Note: the PDK is modified. The flow below ran on IHP SG13G2 with a modified .lib file, in which the cells' delays, pin capacitances and power were randomly rescaled. The results are therefore not those of the original IHP SG13G2. The other PDK files (.lef, .gds, wire RC) are unchanged.

--- src/rtl/nibble_serial_adder.sv ---
// nibble_serial_adder: WIDTH-bit add/subtract built from one 4-bit
// ripple-carry slice reused over WIDTH/4 cycles, least significant nibble
// first, with the inter-nibble carry held in a register.
//
// Handshake: a transfer happens on a rising edge where valid and ready are
// both high. Operands transfer on start_valid & start_ready (ready only in
// IDLE); the result transfers on result_valid & result_ready (valid only in
// DONE). A producer may hold valid as long as it likes; nothing is accepted
// while ready is low, and the result stays bit-stable until it is taken.
module nibble_serial_adder #(
  parameter int WIDTH = 16
) (
  input  logic             clk,
  input  logic             rst,
  input  logic             start_valid,
  output logic             start_ready,
  input  logic [WIDTH-1:0] x,
  input  logic [WIDTH-1:0] y,
  input  logic             cin,
  input  logic             sub,
  output logic             result_valid,
  input  logic             result_ready,
  output logic [WIDTH-1:0] sum,
  output logic             cout,
  output logic             ovf,
  output logic             busy,
  output logic [1:0]       dbg_state
);

  localparam int N  = WIDTH / 4;
  localparam int KW = $clog2(N);
  localparam logic [KW-1:0] K_LAST = KW'(N - 1);

  typedef enum logic [1:0] {
    S_IDLE = 2'd0,
    S_RUN  = 2'd1,
    S_DONE = 2'd2
  } state_t;

  state_t           state_q, state_d;
  logic [WIDTH-1:0] xa_q, xa_d;
  logic [WIDTH-1:0] yb_q, yb_d;
  logic             c_q, c_d;
  logic [KW-1:0]    k_q, k_d;
  logic [WIDTH-1:0] sum_q, sum_d;
  logic             cout_q, cout_d;
  logic             ovf_q, ovf_d;

  logic [KW+1:0]    bit_ofs;
  logic [3:0]       a_nib;
  logic [3:0]       b_nib;
  logic [4:0]       slice;

  // The single shared 4-bit slice, fed by the nibble selected with k.
  always_comb begin
    bit_ofs = {k_q, 2'b00};
    a_nib   = xa_q[bit_ofs +: 4];
    b_nib   = yb_q[bit_ofs +: 4];
    slice   = {1'b0, a_nib} + {1'b0, b_nib} + {4'b0000, c_q};
  end

  // Next-state logic: accept operands, step one nibble per RUN cycle,
  // then hold the result in DONE until the consumer takes it.
  always_comb begin
    state_d = state_q;
    xa_d    = xa_q;
    yb_d    = yb_q;
    c_d     = c_q;
    k_d     = k_q;
    sum_d   = sum_q;
    cout_d  = cout_q;
    ovf_d   = ovf_q;
    unique case (state_q)
      S_IDLE: begin
        if (start_valid) begin
          // Subtraction is x + ~y + 1, so invert y and force the carry in.
          xa_d    = x;
          yb_d    = sub ? ~y : y;
          c_d     = sub ? 1'b1 : cin;
          k_d     = '0;
          state_d = S_RUN;
        end
      end
      S_RUN: begin
        sum_d[bit_ofs +: 4] = slice[3:0];
        c_d = slice[4];
        if (k_q == K_LAST) begin
          // slice[3] is the result MSB on the final nibble.
          cout_d  = slice[4];
          ovf_d   = (xa_q[WIDTH-1] == yb_q[WIDTH-1]) && (slice[3] != xa_q[WIDTH-1]);
          k_d     = '0;
          state_d = S_DONE;
        end else begin
          k_d = k_q + 1'b1;
        end
      end
      S_DONE: begin
        if (result_ready) begin
          state_d = S_IDLE;
        end
      end
      default: state_d = S_IDLE;
    endcase
  end

  // State registers; reset aborts any operation in flight.
  always_ff @(posedge clk or posedge rst) begin
    if (rst) begin
      state_q <= S_IDLE;
      xa_q    <= '0;
      yb_q    <= '0;
      c_q     <= 1'b0;
      k_q     <= '0;
      sum_q   <= '0;
      cout_q  <= 1'b0;
      ovf_q   <= 1'b0;
    end else begin
      state_q <= state_d;
      xa_q    <= xa_d;
      yb_q    <= yb_d;
      c_q     <= c_d;
      k_q     <= k_d;
      sum_q   <= sum_d;
      cout_q  <= cout_d;
      ovf_q   <= ovf_d;
    end
  end

  assign start_ready  = (state_q == S_IDLE);
  assign result_valid = (state_q == S_DONE);
  assign busy         = (state_q != S_IDLE);
  assign sum          = sum_q;
  assign cout         = cout_q;
  assign ovf          = ovf_q;
  assign dbg_state    = state_q;

endmodule
--- config.mk ---
export PLATFORM = ihp-sg13g2
export DESIGN_NAME = nibble_serial_adder
export DESIGN_NICKNAME = d
export VERILOG_FILES = /design/src/rtl/nibble_serial_adder.sv
export SDC_FILE = /design/constraint.sdc
export NUM_CORES = 1
export LEC_CHECK = 0
export BUFFER_PORTS_ARGS = -buffer_cell sg13g2_buf_4
export CAP_MARGIN = 15
export CORE_MARGIN = 25
export CORE_UTILIZATION = 50
export DETAILED_ROUTE_END_ITERATION = 16
export LIB_FILES = /design/modified/sg13g2_stdcell_typ_1p20V_25C.lib
export PLACE_DENSITY_LB_ADDON = 0.25
export SETUP_SLACK_MARGIN = 0.5
export SLEW_MARGIN = 15
export SYNTH_ARGS = -nofsm -noshare
export SYNTH_HDL_FRONTEND = slang
export SYNTH_SLANG_ARGS = --single-unit
--- constraint.sdc ---
create_clock -name clk -period 2.08 [get_ports clk]
set_clock_uncertainty 0.15 [all_clocks]
set_input_delay 0.416 -clock clk [delete_from_list [all_inputs] [get_ports clk]]
set_output_delay 0.416 -clock clk [all_outputs]
set_load 0.02 [all_outputs]
--- ihp-sg13g2_excerpts/config.mk ---
# From ihp-sg13g2/config.mk (excerpt)
# A value set with ?= is a default, which the design's own settings replace.
export DONT_USE_CELLS += \
sg13g2_lgcp_1 \
sg13g2_sighold \
sg13g2_slgcp_1 \
sg13g2_dfrbp_2
export IO_PLACER_V ?= Metal2
export IO_PLACER_H ?= Metal3
export MIN_ROUTING_LAYER    ?= Metal2
export MAX_ROUTING_LAYER    ?= Metal5
--- ihp-sg13g2_excerpts/tech.lef ---
# From ihp-sg13g2/lef/sg13g2_tech.lef (excerpt)
LAYER Metal2
  TYPE ROUTING ;
  DIRECTION VERTICAL ;
  PITCH 0.48 ;
  WIDTH 0.20 ;
END Metal2
LAYER Metal3
  TYPE ROUTING ;
  DIRECTION HORIZONTAL ;
  PITCH 0.42 ;
  WIDTH 0.20 ;
END Metal3
LAYER Metal4
  TYPE ROUTING ;
  DIRECTION VERTICAL ;
  PITCH 0.48 ;
  WIDTH 0.20 ;
END Metal4
LAYER Metal5
  TYPE ROUTING ;
  DIRECTION HORIZONTAL ;
  PITCH 0.42 ;
  WIDTH 0.20 ;
END Metal5
# From ihp-sg13g2/lef/sg13g2_stdcell.lef (excerpt)
SITE CoreSite
  CLASS CORE ;
  SIZE 0.48 BY 3.78 ;
END CoreSite
--- ihp-sg13g2_excerpts/setRC.tcl ---
# From ihp-sg13g2/setRC.tcl (excerpt)
# kohm/um and pF/um, for estimates until the routed wires are extracted.
set_layer_rc -layer Metal2 -resistance 2.53519E-03 -capacitance 1.69121E-04
set_layer_rc -layer Metal3 -resistance 1.54329E-03 -capacitance 1.82832E-04
set_layer_rc -layer Metal4 -resistance 6.31424E-04 -capacitance 1.66454E-04
set_layer_rc -layer Metal5 -resistance 6.84051E-04 -capacitance 8.57431E-05
set_wire_rc -signal -resistance 2.07259E-03 -capacitance 1.73072E-04
set_wire_rc -clock -resistance 2.48603E-03 -capacitance 1.44812E-04
--- ihp-sg13g2_excerpts/modified/cells.lib ---
/* modified .lib: these are not the original PDK's values */
/* An excerpt, not the whole library; the values are the modified ones that the flow read. It holds,
   for a selection of cell families, the type with the most total area after synthesis. Some cells
   of the worst setup path after synthesis are included. Some of that path's arcs have their delay
   table, with only the index points near the path's slews and loads. Where several tables fit an
   arc's edges, the slowest sets its delay; tables that set no delay on this path are left out.
   Further tables are examples, with their first few index points only. Other cells, attributes and
   tables are omitted. */
/* /design/modified/sg13g2_stdcell_typ_1p20V_25C.lib (modified) */
library (sg13g2_stdcell_typ_1p20V_25C) {
  delay_model : table_lookup;
  capacitive_load_unit (1,pf);
  leakage_power_unit : "1pW";
  time_unit : "1ns";
  voltage_unit : "1V";
  nom_voltage : 1.2;
  power_lut_template (POWER_7x7ds1) {
    variable_1 : input_transition_time;
    variable_2 : total_output_net_capacitance;
  }
  lu_table_template (TIMING_DELAY_7x7ds1) {
    variable_1 : input_net_transition;
    variable_2 : total_output_net_capacitance;
  }
  power_lut_template (passive_POWER_7x1ds1) {
    variable_1 : input_transition_time;
  }
  cell (sg13g2_a221oi_1) {
    area : 14.5152;
    cell_leakage_power : 93.135;
    pin (Y) {
      direction : "output";
      function : "!((A1*A2)+(B1*B2)+C1)";
      timing () {
        related_pin : "C1";
        timing_sense : negative_unate;
        timing_type : combinational;
        when : "(!A1 * !A2 * B1 * !B2)";
        cell_rise (TIMING_DELAY_7x7ds1) {
          index_1 ("0.0186, 0.0966");
          index_2 ("0.001, 0.0234, 0.039");
          values ( \
            "0.0723941, 0.271183, 0.406619", \
            "0.106188, 0.309614, 0.445643" \
          );
        }
      }
    }
    pin (A1) {
      direction : "input";
      capacitance : 0.00299622;
    }
    pin (A2) {
      direction : "input";
      capacitance : 0.00303249;
    }
    pin (B1) {
      direction : "input";
      capacitance : 0.00295378;
    }
    pin (B2) {
      direction : "input";
      capacitance : 0.0030508;
    }
    pin (C1) {
      direction : "input";
      capacitance : 0.00288446;
    }
  }
  cell (sg13g2_and2_1) {
    area : 9.072;
    cell_leakage_power : 136.234;
    pin (X) {
      direction : "output";
      function : "(A*B)";
    }
    pin (A) {
      direction : "input";
      capacitance : 0.00289852;
    }
    pin (B) {
      direction : "input";
      capacitance : 0.00289118;
    }
  }
  cell (sg13g2_and3_1) {
    area : 12.7008;
    pin (X) {
      direction : "output";
      function : "(A*B*C)";
      timing () {
        related_pin : "B";
        timing_sense : positive_unate;
        timing_type : combinational;
        cell_fall (TIMING_DELAY_7x7ds1) {
          index_1 ("0.0186, 0.0966");
          index_2 ("0.001, 0.0234, 0.039");
          values ( \
            "0.0689406, 0.129465, 0.166482", \
            "0.107623, 0.169247, 0.206297" \
          );
        }
      }
    }
    pin (A) {
      direction : "input";
      capacitance : 0.00289072;
    }
    pin (B) {
      direction : "input";
      capacitance : 0.00286643;
    }
    pin (C) {
      direction : "input";
      capacitance : 0.00287563;
    }
  }
  cell (sg13g2_buf_1) {
    area : 7.2576;
    cell_leakage_power : 68.3965;
    pin (X) {
      direction : "output";
      function : "A";
    }
    pin (A) {
      direction : "input";
      capacitance : 0.00174281;
    }
  }
  cell (sg13g2_buf_16) {
    area : 45.36;
    pin (X) {
      direction : "output";
      function : "A";
      timing () {
        related_pin : "A";
        timing_sense : positive_unate;
        timing_type : combinational;
        cell_rise (TIMING_DELAY_7x7ds1) {
          index_1 ("0.0186, 0.0966");
          index_2 ("0.001, 0.3744, 0.624");
          values ( \
            "0.0475742, 0.110451, 0.147903", \
            "0.0795685, 0.14346, 0.180832" \
          );
        }
      }
    }
    pin (A) {
      direction : "input";
      capacitance : 0.0131284;
    }
  }
  cell (sg13g2_dfrbpq_1) {
    area : 48.9888;
    cell_leakage_power : 597.304;
    pin (Q) {
      direction : "output";
      function : "IQ";
      timing () {
        related_pin : "CLK";
        timing_sense : non_unate;
        timing_type : rising_edge;
        cell_rise (TIMING_DELAY_7x7ds1) {
          index_1 ("0.0186, 0.0966");
          index_2 ("0.001, 0.0234");
          values ( \
            "0.182885, 0.259221", \
            "0.226843, 0.303851" \
          );
        }
      }
    }
    pin (CLK) {
      direction : "input";
      capacitance : 0.0026035;
      internal_power () {
        rise_power (passive_POWER_7x1ds1) {
          index_1 ("0.0186, 0.0966");
          values ( \
            "0.0134771, 0.0130058" \
          );
        }
      }
    }
    pin (D) {
      direction : "input";
      capacitance : 0.00133444;
    }
    pin (RESET_B) {
      direction : "input";
      capacitance : 0.00478146;
    }
    ff (IQ,IQN) {
      clear : "RESET_B'";
      clocked_on : "CLK";
      next_state : "D";
    }
  }
  cell (sg13g2_inv_1) {
    area : 5.4432;
    cell_leakage_power : 39.692;
    pin (Y) {
      direction : "output";
      function : "!(A)";
      timing () {
        related_pin : "A";
        timing_sense : negative_unate;
        timing_type : combinational;
        cell_rise (TIMING_DELAY_7x7ds1) {
          index_1 ("0.0186, 0.0966, 0.174");
          index_2 ("0.001, 0.0234");
          values ( \
            "0.0287906, 0.118856", \
            "0.0557668, 0.178331", \
            "0.069243, 0.225442" \
          );
        }
      }
    }
    pin (A) {
      direction : "input";
      capacitance : 0.00217926;
    }
  }
  cell (sg13g2_mux2_1) {
    area : 18.144;
    cell_leakage_power : 229.095;
    pin (X) {
      direction : "output";
      function : "(!S*A0)+(S*A1)";
      timing () {
        related_pin : "A0";
        timing_sense : positive_unate;
        timing_type : combinational;
        cell_rise (TIMING_DELAY_7x7ds1) {
          index_1 ("0.0186, 0.0966");
          index_2 ("0.001, 0.0234, 0.039");
          values ( \
            "0.111978, 0.212073, 0.27499", \
            "0.162314, 0.262881, 0.325934" \
          );
        }
      }
      internal_power () {
        related_pin : "S";
        rise_power (POWER_7x7ds1) {
          index_1 ("0.0186, 0.0966");
          index_2 ("0.001, 0.0234");
          values ( \
            "0.00971214, 0.0101194", \
            "0.00961441, 0.010001" \
          );
        }
      }
    }
    pin (A0) {
      direction : "input";
      capacitance : 0.00269713;
    }
    pin (A1) {
      direction : "input";
      capacitance : 0.00279807;
    }
    pin (S) {
      direction : "input";
      capacitance : 0.0048988;
    }
  }
  cell (sg13g2_nand2_1) {
    area : 7.2576;
    cell_leakage_power : 47.1224;
    pin (Y) {
      direction : "output";
      function : "!(A*B)";
      timing () {
        related_pin : "A";
        timing_sense : negative_unate;
        timing_type : combinational;
        cell_rise (TIMING_DELAY_7x7ds1) {
          index_1 ("0.0186, 0.0966");
          index_2 ("0.001, 0.0234, 0.039");
          values ( \
            "0.022718, 0.0868603, 0.130096", \
            "0.0437056, 0.129513, 0.174291" \
          );
        }
      }
    }
    pin (A) {
      direction : "input";
      capacitance : 0.00297251;
    }
    pin (B) {
      direction : "input";
      capacitance : 0.00306746;
    }
  }
  cell (sg13g2_nor2_1) {
    area : 7.2576;
    cell_leakage_power : 79.6066;
    pin (Y) {
      direction : "output";
      function : "!(A+B)";
      timing () {
        related_pin : "A";
        timing_sense : negative_unate;
        timing_type : combinational;
        cell_rise (TIMING_DELAY_7x7ds1) {
          index_1 ("0.0186, 0.0966, 0.174");
          index_2 ("0.001, 0.0234");
          values ( \
            "0.049079, 0.202313", \
            "0.0767644, 0.238727", \
            "0.0918076, 0.270499" \
          );
        }
      }
    }
    pin (A) {
      direction : "input";
      capacitance : 0.00234132;
    }
    pin (B) {
      direction : "input";
      capacitance : 0.00224768;
    }
  }
  cell (sg13g2_o21ai_1) {
    area : 9.072;
    cell_leakage_power : 121.574;
    pin (Y) {
      direction : "output";
      function : "!((A1+A2)*B1)";
      timing () {
        related_pin : "A1";
        timing_sense : negative_unate;
        timing_type : combinational;
        cell_rise (TIMING_DELAY_7x7ds1) {
          index_1 ("0.0186, 0.0966, 0.174");
          index_2 ("0.001, 0.0234, 0.039");
          values ( \
            "0.0554784, 0.18561, 0.274717", \
            "0.0791391, 0.212507, 0.301848", \
            "0.0945237, 0.235525, 0.325193" \
          );
        }
      }
    }
    pin (A1) {
      direction : "input";
      capacitance : 0.0028321;
    }
    pin (A2) {
      direction : "input";
      capacitance : 0.0028061;
    }
    pin (B1) {
      direction : "input";
      capacitance : 0.00269609;
    }
  }
  cell (sg13g2_or2_1) {
    area : 9.072;
    cell_leakage_power : 96.5118;
    pin (X) {
      direction : "output";
      function : "(A+B)";
      timing () {
        related_pin : "A";
        timing_sense : positive_unate;
        timing_type : combinational;
        cell_rise (TIMING_DELAY_7x7ds1) {
          index_1 ("0.0186, 0.0966, 0.174");
          index_2 ("0.001, 0.0234, 0.039");
          values ( \
            "0.0428387, 0.0929792, 0.125988", \
            "0.0710831, 0.121621, 0.154671", \
            "0.0892977, 0.140497, 0.173515" \
          );
        }
      }
    }
    pin (A) {
      direction : "input";
      capacitance : 0.00222187;
    }
    pin (B) {
      direction : "input";
      capacitance : 0.00206741;
    }
  }
  cell (sg13g2_xnor2_1) {
    area : 14.5152;
    cell_leakage_power : 109.07;
    pin (Y) {
      direction : "output";
      function : "!(A^B)";
      internal_power () {
        related_pin : "B";
        rise_power (POWER_7x7ds1) {
          index_1 ("0.0186, 0.0966");
          index_2 ("0.001, 0.0234");
          values ( \
            "0.0132047, 0.0131499", \
            "0.012645, 0.0129067" \
          );
        }
      }
    }
    pin (A) {
      direction : "input";
      capacitance : 0.00646506;
    }
    pin (B) {
      direction : "input";
      capacitance : 0.00585156;
    }
  }
  cell (sg13g2_xor2_1) {
    area : 14.5152;
    pin (X) {
      direction : "output";
      function : "(A^B)";
      timing () {
        related_pin : "A";
        timing_sense : positive_unate;
        timing_type : combinational;
        when : "!B";
        cell_fall (TIMING_DELAY_7x7ds1) {
          index_1 ("0.0966, 0.174, 0.3294");
          index_2 ("0.001, 0.0234");
          values ( \
            "0.120079, 0.184503", \
            "0.140104, 0.206312", \
            "0.168398, 0.238329" \
          );
        }
      }
    }
    pin (A) {
      direction : "input";
      capacitance : 0.00660706;
    }
    pin (B) {
      direction : "input";
      capacitance : 0.00590595;
    }
  }
}
Results with the modified .lib:
# Cells and area after synthesis, for the excerpt's cell types
# synth_cell_usage
lib_cell,n,area_um2
dfrbpq_1,55,2694.4
mux2_1,32,580.6
xnor2_1,23,333.8
o21ai_1,22,199.6
nand2_1,21,152.4
buf_1,9,65.3
nor2_1,9,65.3
buf_16,1,45.4
a221oi_1,3,43.5
and2_1,3,27.2
inv_1,5,27.2
or2_1,3,27.2
xor2_1,1,14.5
and3_1,1,12.7
other types (15),40,658.6
total,228,4947.8

# Cell delays on the worst setup path before layout
# OpenSTA, ideal clock, no wires.
# synth_path_start
path_kind,register to register
launch_clock_arrival_ns,0.0000
# synth_arcs
lib_cell,pins,edge_in_out,in_slew_ns,load_cap_pF,arc_delay_ns,out_arrival_ns
dfrbpq_1,CLK->Q,rise->rise,0.0000,0.0134,0.2144,0.2144
buf_16,A->X,rise->rise,0.0755,0.0264,0.0752,0.2896
mux4_1,S0->X,rise->fall,0.0197,0.0266,0.4100,0.6996
xor2_1,A->X,fall->fall,0.1582,0.0082,0.1571,0.8567
and3_1,B->X,fall->fall,0.0900,0.0028,0.1093,0.9660
a221oi_1,C1->Y,fall->rise,0.0242,0.0091,0.1465,1.1126
and2_2,B->X,rise->rise,0.2166,0.0113,0.1816,1.2942
mux2_1,A0->X,rise->rise,0.0486,0.0013,0.1328,1.4269
# synth_path_end
t_arrival_ns,1.4269
t_required_ns,1.7858
path_slack_ns,0.3588

Results with the modified .lib:
==> results.py <==
metrics = {
    "timing": {
        "fmax_mhz": 577,
        "relSlewSlack_pct": 89.3,
        "rsz0062_at_grt": "yes",
        "period_share_pct": 83.3,
        "drv_slew": 0,
        "worst_pin_slew_ns": 0.267,
        "tns_ns": 0,
        "finalSetupViolations": 0,
        "hold_violations": 0,
        "fanout_violations": 0,
        "final.min_clock_period_ns": 1.73,
    },
    "yosys": {
        "synth.most_common_cell": "dfrbpq_1",
        "ys_ff_latch": 55,
        "synthTopCellsByCount": "55 x dfrbpq_1, 32 x mux2_1, 23 x xnor2_1, 22 x o21ai_1, 21 x nand2_1",
        "synth_top_cell_by_area": "dfrbpq_1",
        "ys.flop_type": "dfrbpq_1",
        "synth_top_area_share_pct": 54.5,
        "synthCells": 228,
        "netlist_top_cells_area": "dfrbpq_1 54%, mux2_1 12%, xnor2_1 6.7%",
        "synth_area_um2": 4950,
        "yosys_warnings": 1,
        "syn_area_per_cell_um2": 21.7,
        "yosysUniqueCellTypes": 29,
        "ys_seq_area_share_pct": 54.5,
        "syn_nets": 266,
    },
    "die": {
        "rows": 25,
        "die_y_um": 149,
        "start_util_pct": 53.0,
        "die_area_um2": 22300,
        "die_w_um": 149,
        "coreArea_um2": 9340,
        "n_tap_cell": 0,
        "pin_count": 61,
    },
    "detailed_routing": {
        "wirelength_um": 9120,
        "drtIter0Drc": 127,
        "route.detailed.vias_per_inst": 5.87,
        "ant_nets": 0,
        "firstDrtPassIters": 4,
        "wl_per_cell_um": 26.7,
        "drc": 0,
        "dr_total_vias": 2003,
    },
    "global_routing": {
        "gr-usage-metal2_pct": 14.4,
        "grt_pass1_vias": 2090,
        "grt_pass1_wl_um": 13800,
        "grt_use_total_pct": 5.78,
        "grt_max_degree": 9,
        "use_metal3_pct": 9.29,
        "gr-total-overflow": 0,
        "busiest_layer": "Metal2",
        "grtUsagemetal4_pct": 0,
        "antenna_found_initial": 0,
    },
    "cts": {
        "insertion_delay_ns": 0.19,
        "clock_path_buffers": 2,
        "path_clk_slew_ns": 0.04,
        "ctsHoldBuffers": 0,
        "clockRootBuffer": "buf_4",
        "h-tree-depth": 3,
        "tritoncts": "done",
        "cts_made_buffers": 9,
        "clkSinkCount": 55,
    },
    "run_status": {
        "status": "complete, no violations",
    },
    "placed_design": {
        "place_congestion": 0.508,
        "hpwl_um": 7170,
        "io_buffers": 60,
    },
    "worst_setup_path": {
        "endpoint_kind": "flip-flop",
        "crit_path_start_kind": "flip-flop",
        "worstPathMaxFanout": 5,
        "critPathRequiredTime_ns": 1.97,
        "crit_type": "flip-flop to flip-flop",
        "worstPathArrival_ns": 1.63,
    },
    "worst_hold_path": {
        "hold_class": "flip-flop to flip-flop",
    },
    "final_layout": {
        "drive_gt1_share_pct": 29.0,
        "fillCellCount": 432,
        "diodes": 0,
        "fin_nets": 374,
        "area_growth_pct": 27.1,
    },
    "flow_run": {
        "max-cap-violations": 0,
    },
}
-- registers in the layout, summed over array words and instances, names as in the netlist --
| register | flops |
|---|---|
| sum | 16 |
| xa_q | 16 |
| ovf | 1 |
| k_q | 2 |
| yb_q | 16 |
| c_q | 1 |
| dbg_state | 2 |
| cout | 1 |
-- cell type report --
| class | count | area (µm²) | area share [%] |
|---|---|---|---|
| flip-flops and latches | 55 | 2700 | 42.9 |
| multi-input cells | 155 | 2080 | 33.1 |
| repair buffers | 110 | 1290 | 20.5 |
| clock buffers | 16 | 189 | 3.00 |
| inverters | 5 | 29.0 | 0.461 |
-- cell families after synthesis --
kind of cell | after synthesis | share of synthesized area, %
simple gates | 58 | 9.97
flops | 55 | 54.5
buf+inv | 18 | 3.92
compound gates | 33 | 6.71
xor+xnor | 24 | 7.04
mux | 40 | 17.9
-- metal layers --
| metal | routed length (µm) | vias to the layer above |
|---|---|---|
| Metal3 | 4090 | 52 |
| Metal2 | 4660 | 881 |
| Metal4 | 368 | 0 |
| Metal5 | 0 | - |
| Metal1 | - | 1070 |
-- final timing paths --
kind                          from      end  slack (ns)  depth (start not counted)
min reg2reg                yb_q[5]  yb_q[5]        0.16                          2
max in group asynchronous      rst      c_q        0.99                          4
min in group asynchronous      rst  xa_q[0]        0.37                          2
max reg2reg                 k_q[0]   sum[7]        0.35                          9
min                        yb_q[5]  yb_q[5]        0.16                          2
max                         k_q[0]   sum[7]        0.35                          9
-- cell usage in the layout (no fill, tap or decap), types with 3 or more instances in the layout --
cell,instances
xnor2_1,23
mux4_1,8
nor2_1,6
a221oi_1,3
buf_4,70
buf_2,13
a21oi_1,3
mux2_1,32
or2_1,3
nand2_1,20
nand2b_1,5
nor2_2,4
o21ai_1,22
and2_2,3
buf_1,41
inv_1,4
nor3_1,3
dfrbpq_1,53
nand3_1,5
-- worst max-delay path, cell delays in order (launching register included) --
cell	delay, ns
dfrbpq_2	0.24
buf_8	0.08
mux4_1	0.32
buf_2	0.08
xor2_1	0.14
nor3_2	0.14
a22oi_1	0.11
buf_1	0.07
and2_2	0.10
mux2_1	0.17
-- timing repair --
action	in CTS	in global routing
endpoints found under the setup margin	19	29
endpoints found under the hold margin	0	0
pin swaps	13	3
gates resized for setup	9	7
setup buffers	22	1
-- metrics by stage --
step	std cells	cell area [µm²]	utilization, %	hold WS [ns]	worst slack (ns)
after global placement	302	5860	62.7	0.156	0.258
final	341	6290	67.3	0.164	0.347
after detailed placement	302	5860	62.7	0.154	0.207
after CTS	340	6260	67.0	0.169	0.411
after floorplan	228	4950	-	0.137	0.389
after global routing	341	6290	67.3	0.184	0.260
Power is left out: the tool's default activity adds up to more than one toggle a clock period on the data nets, which glitch-free logic cannot reach.
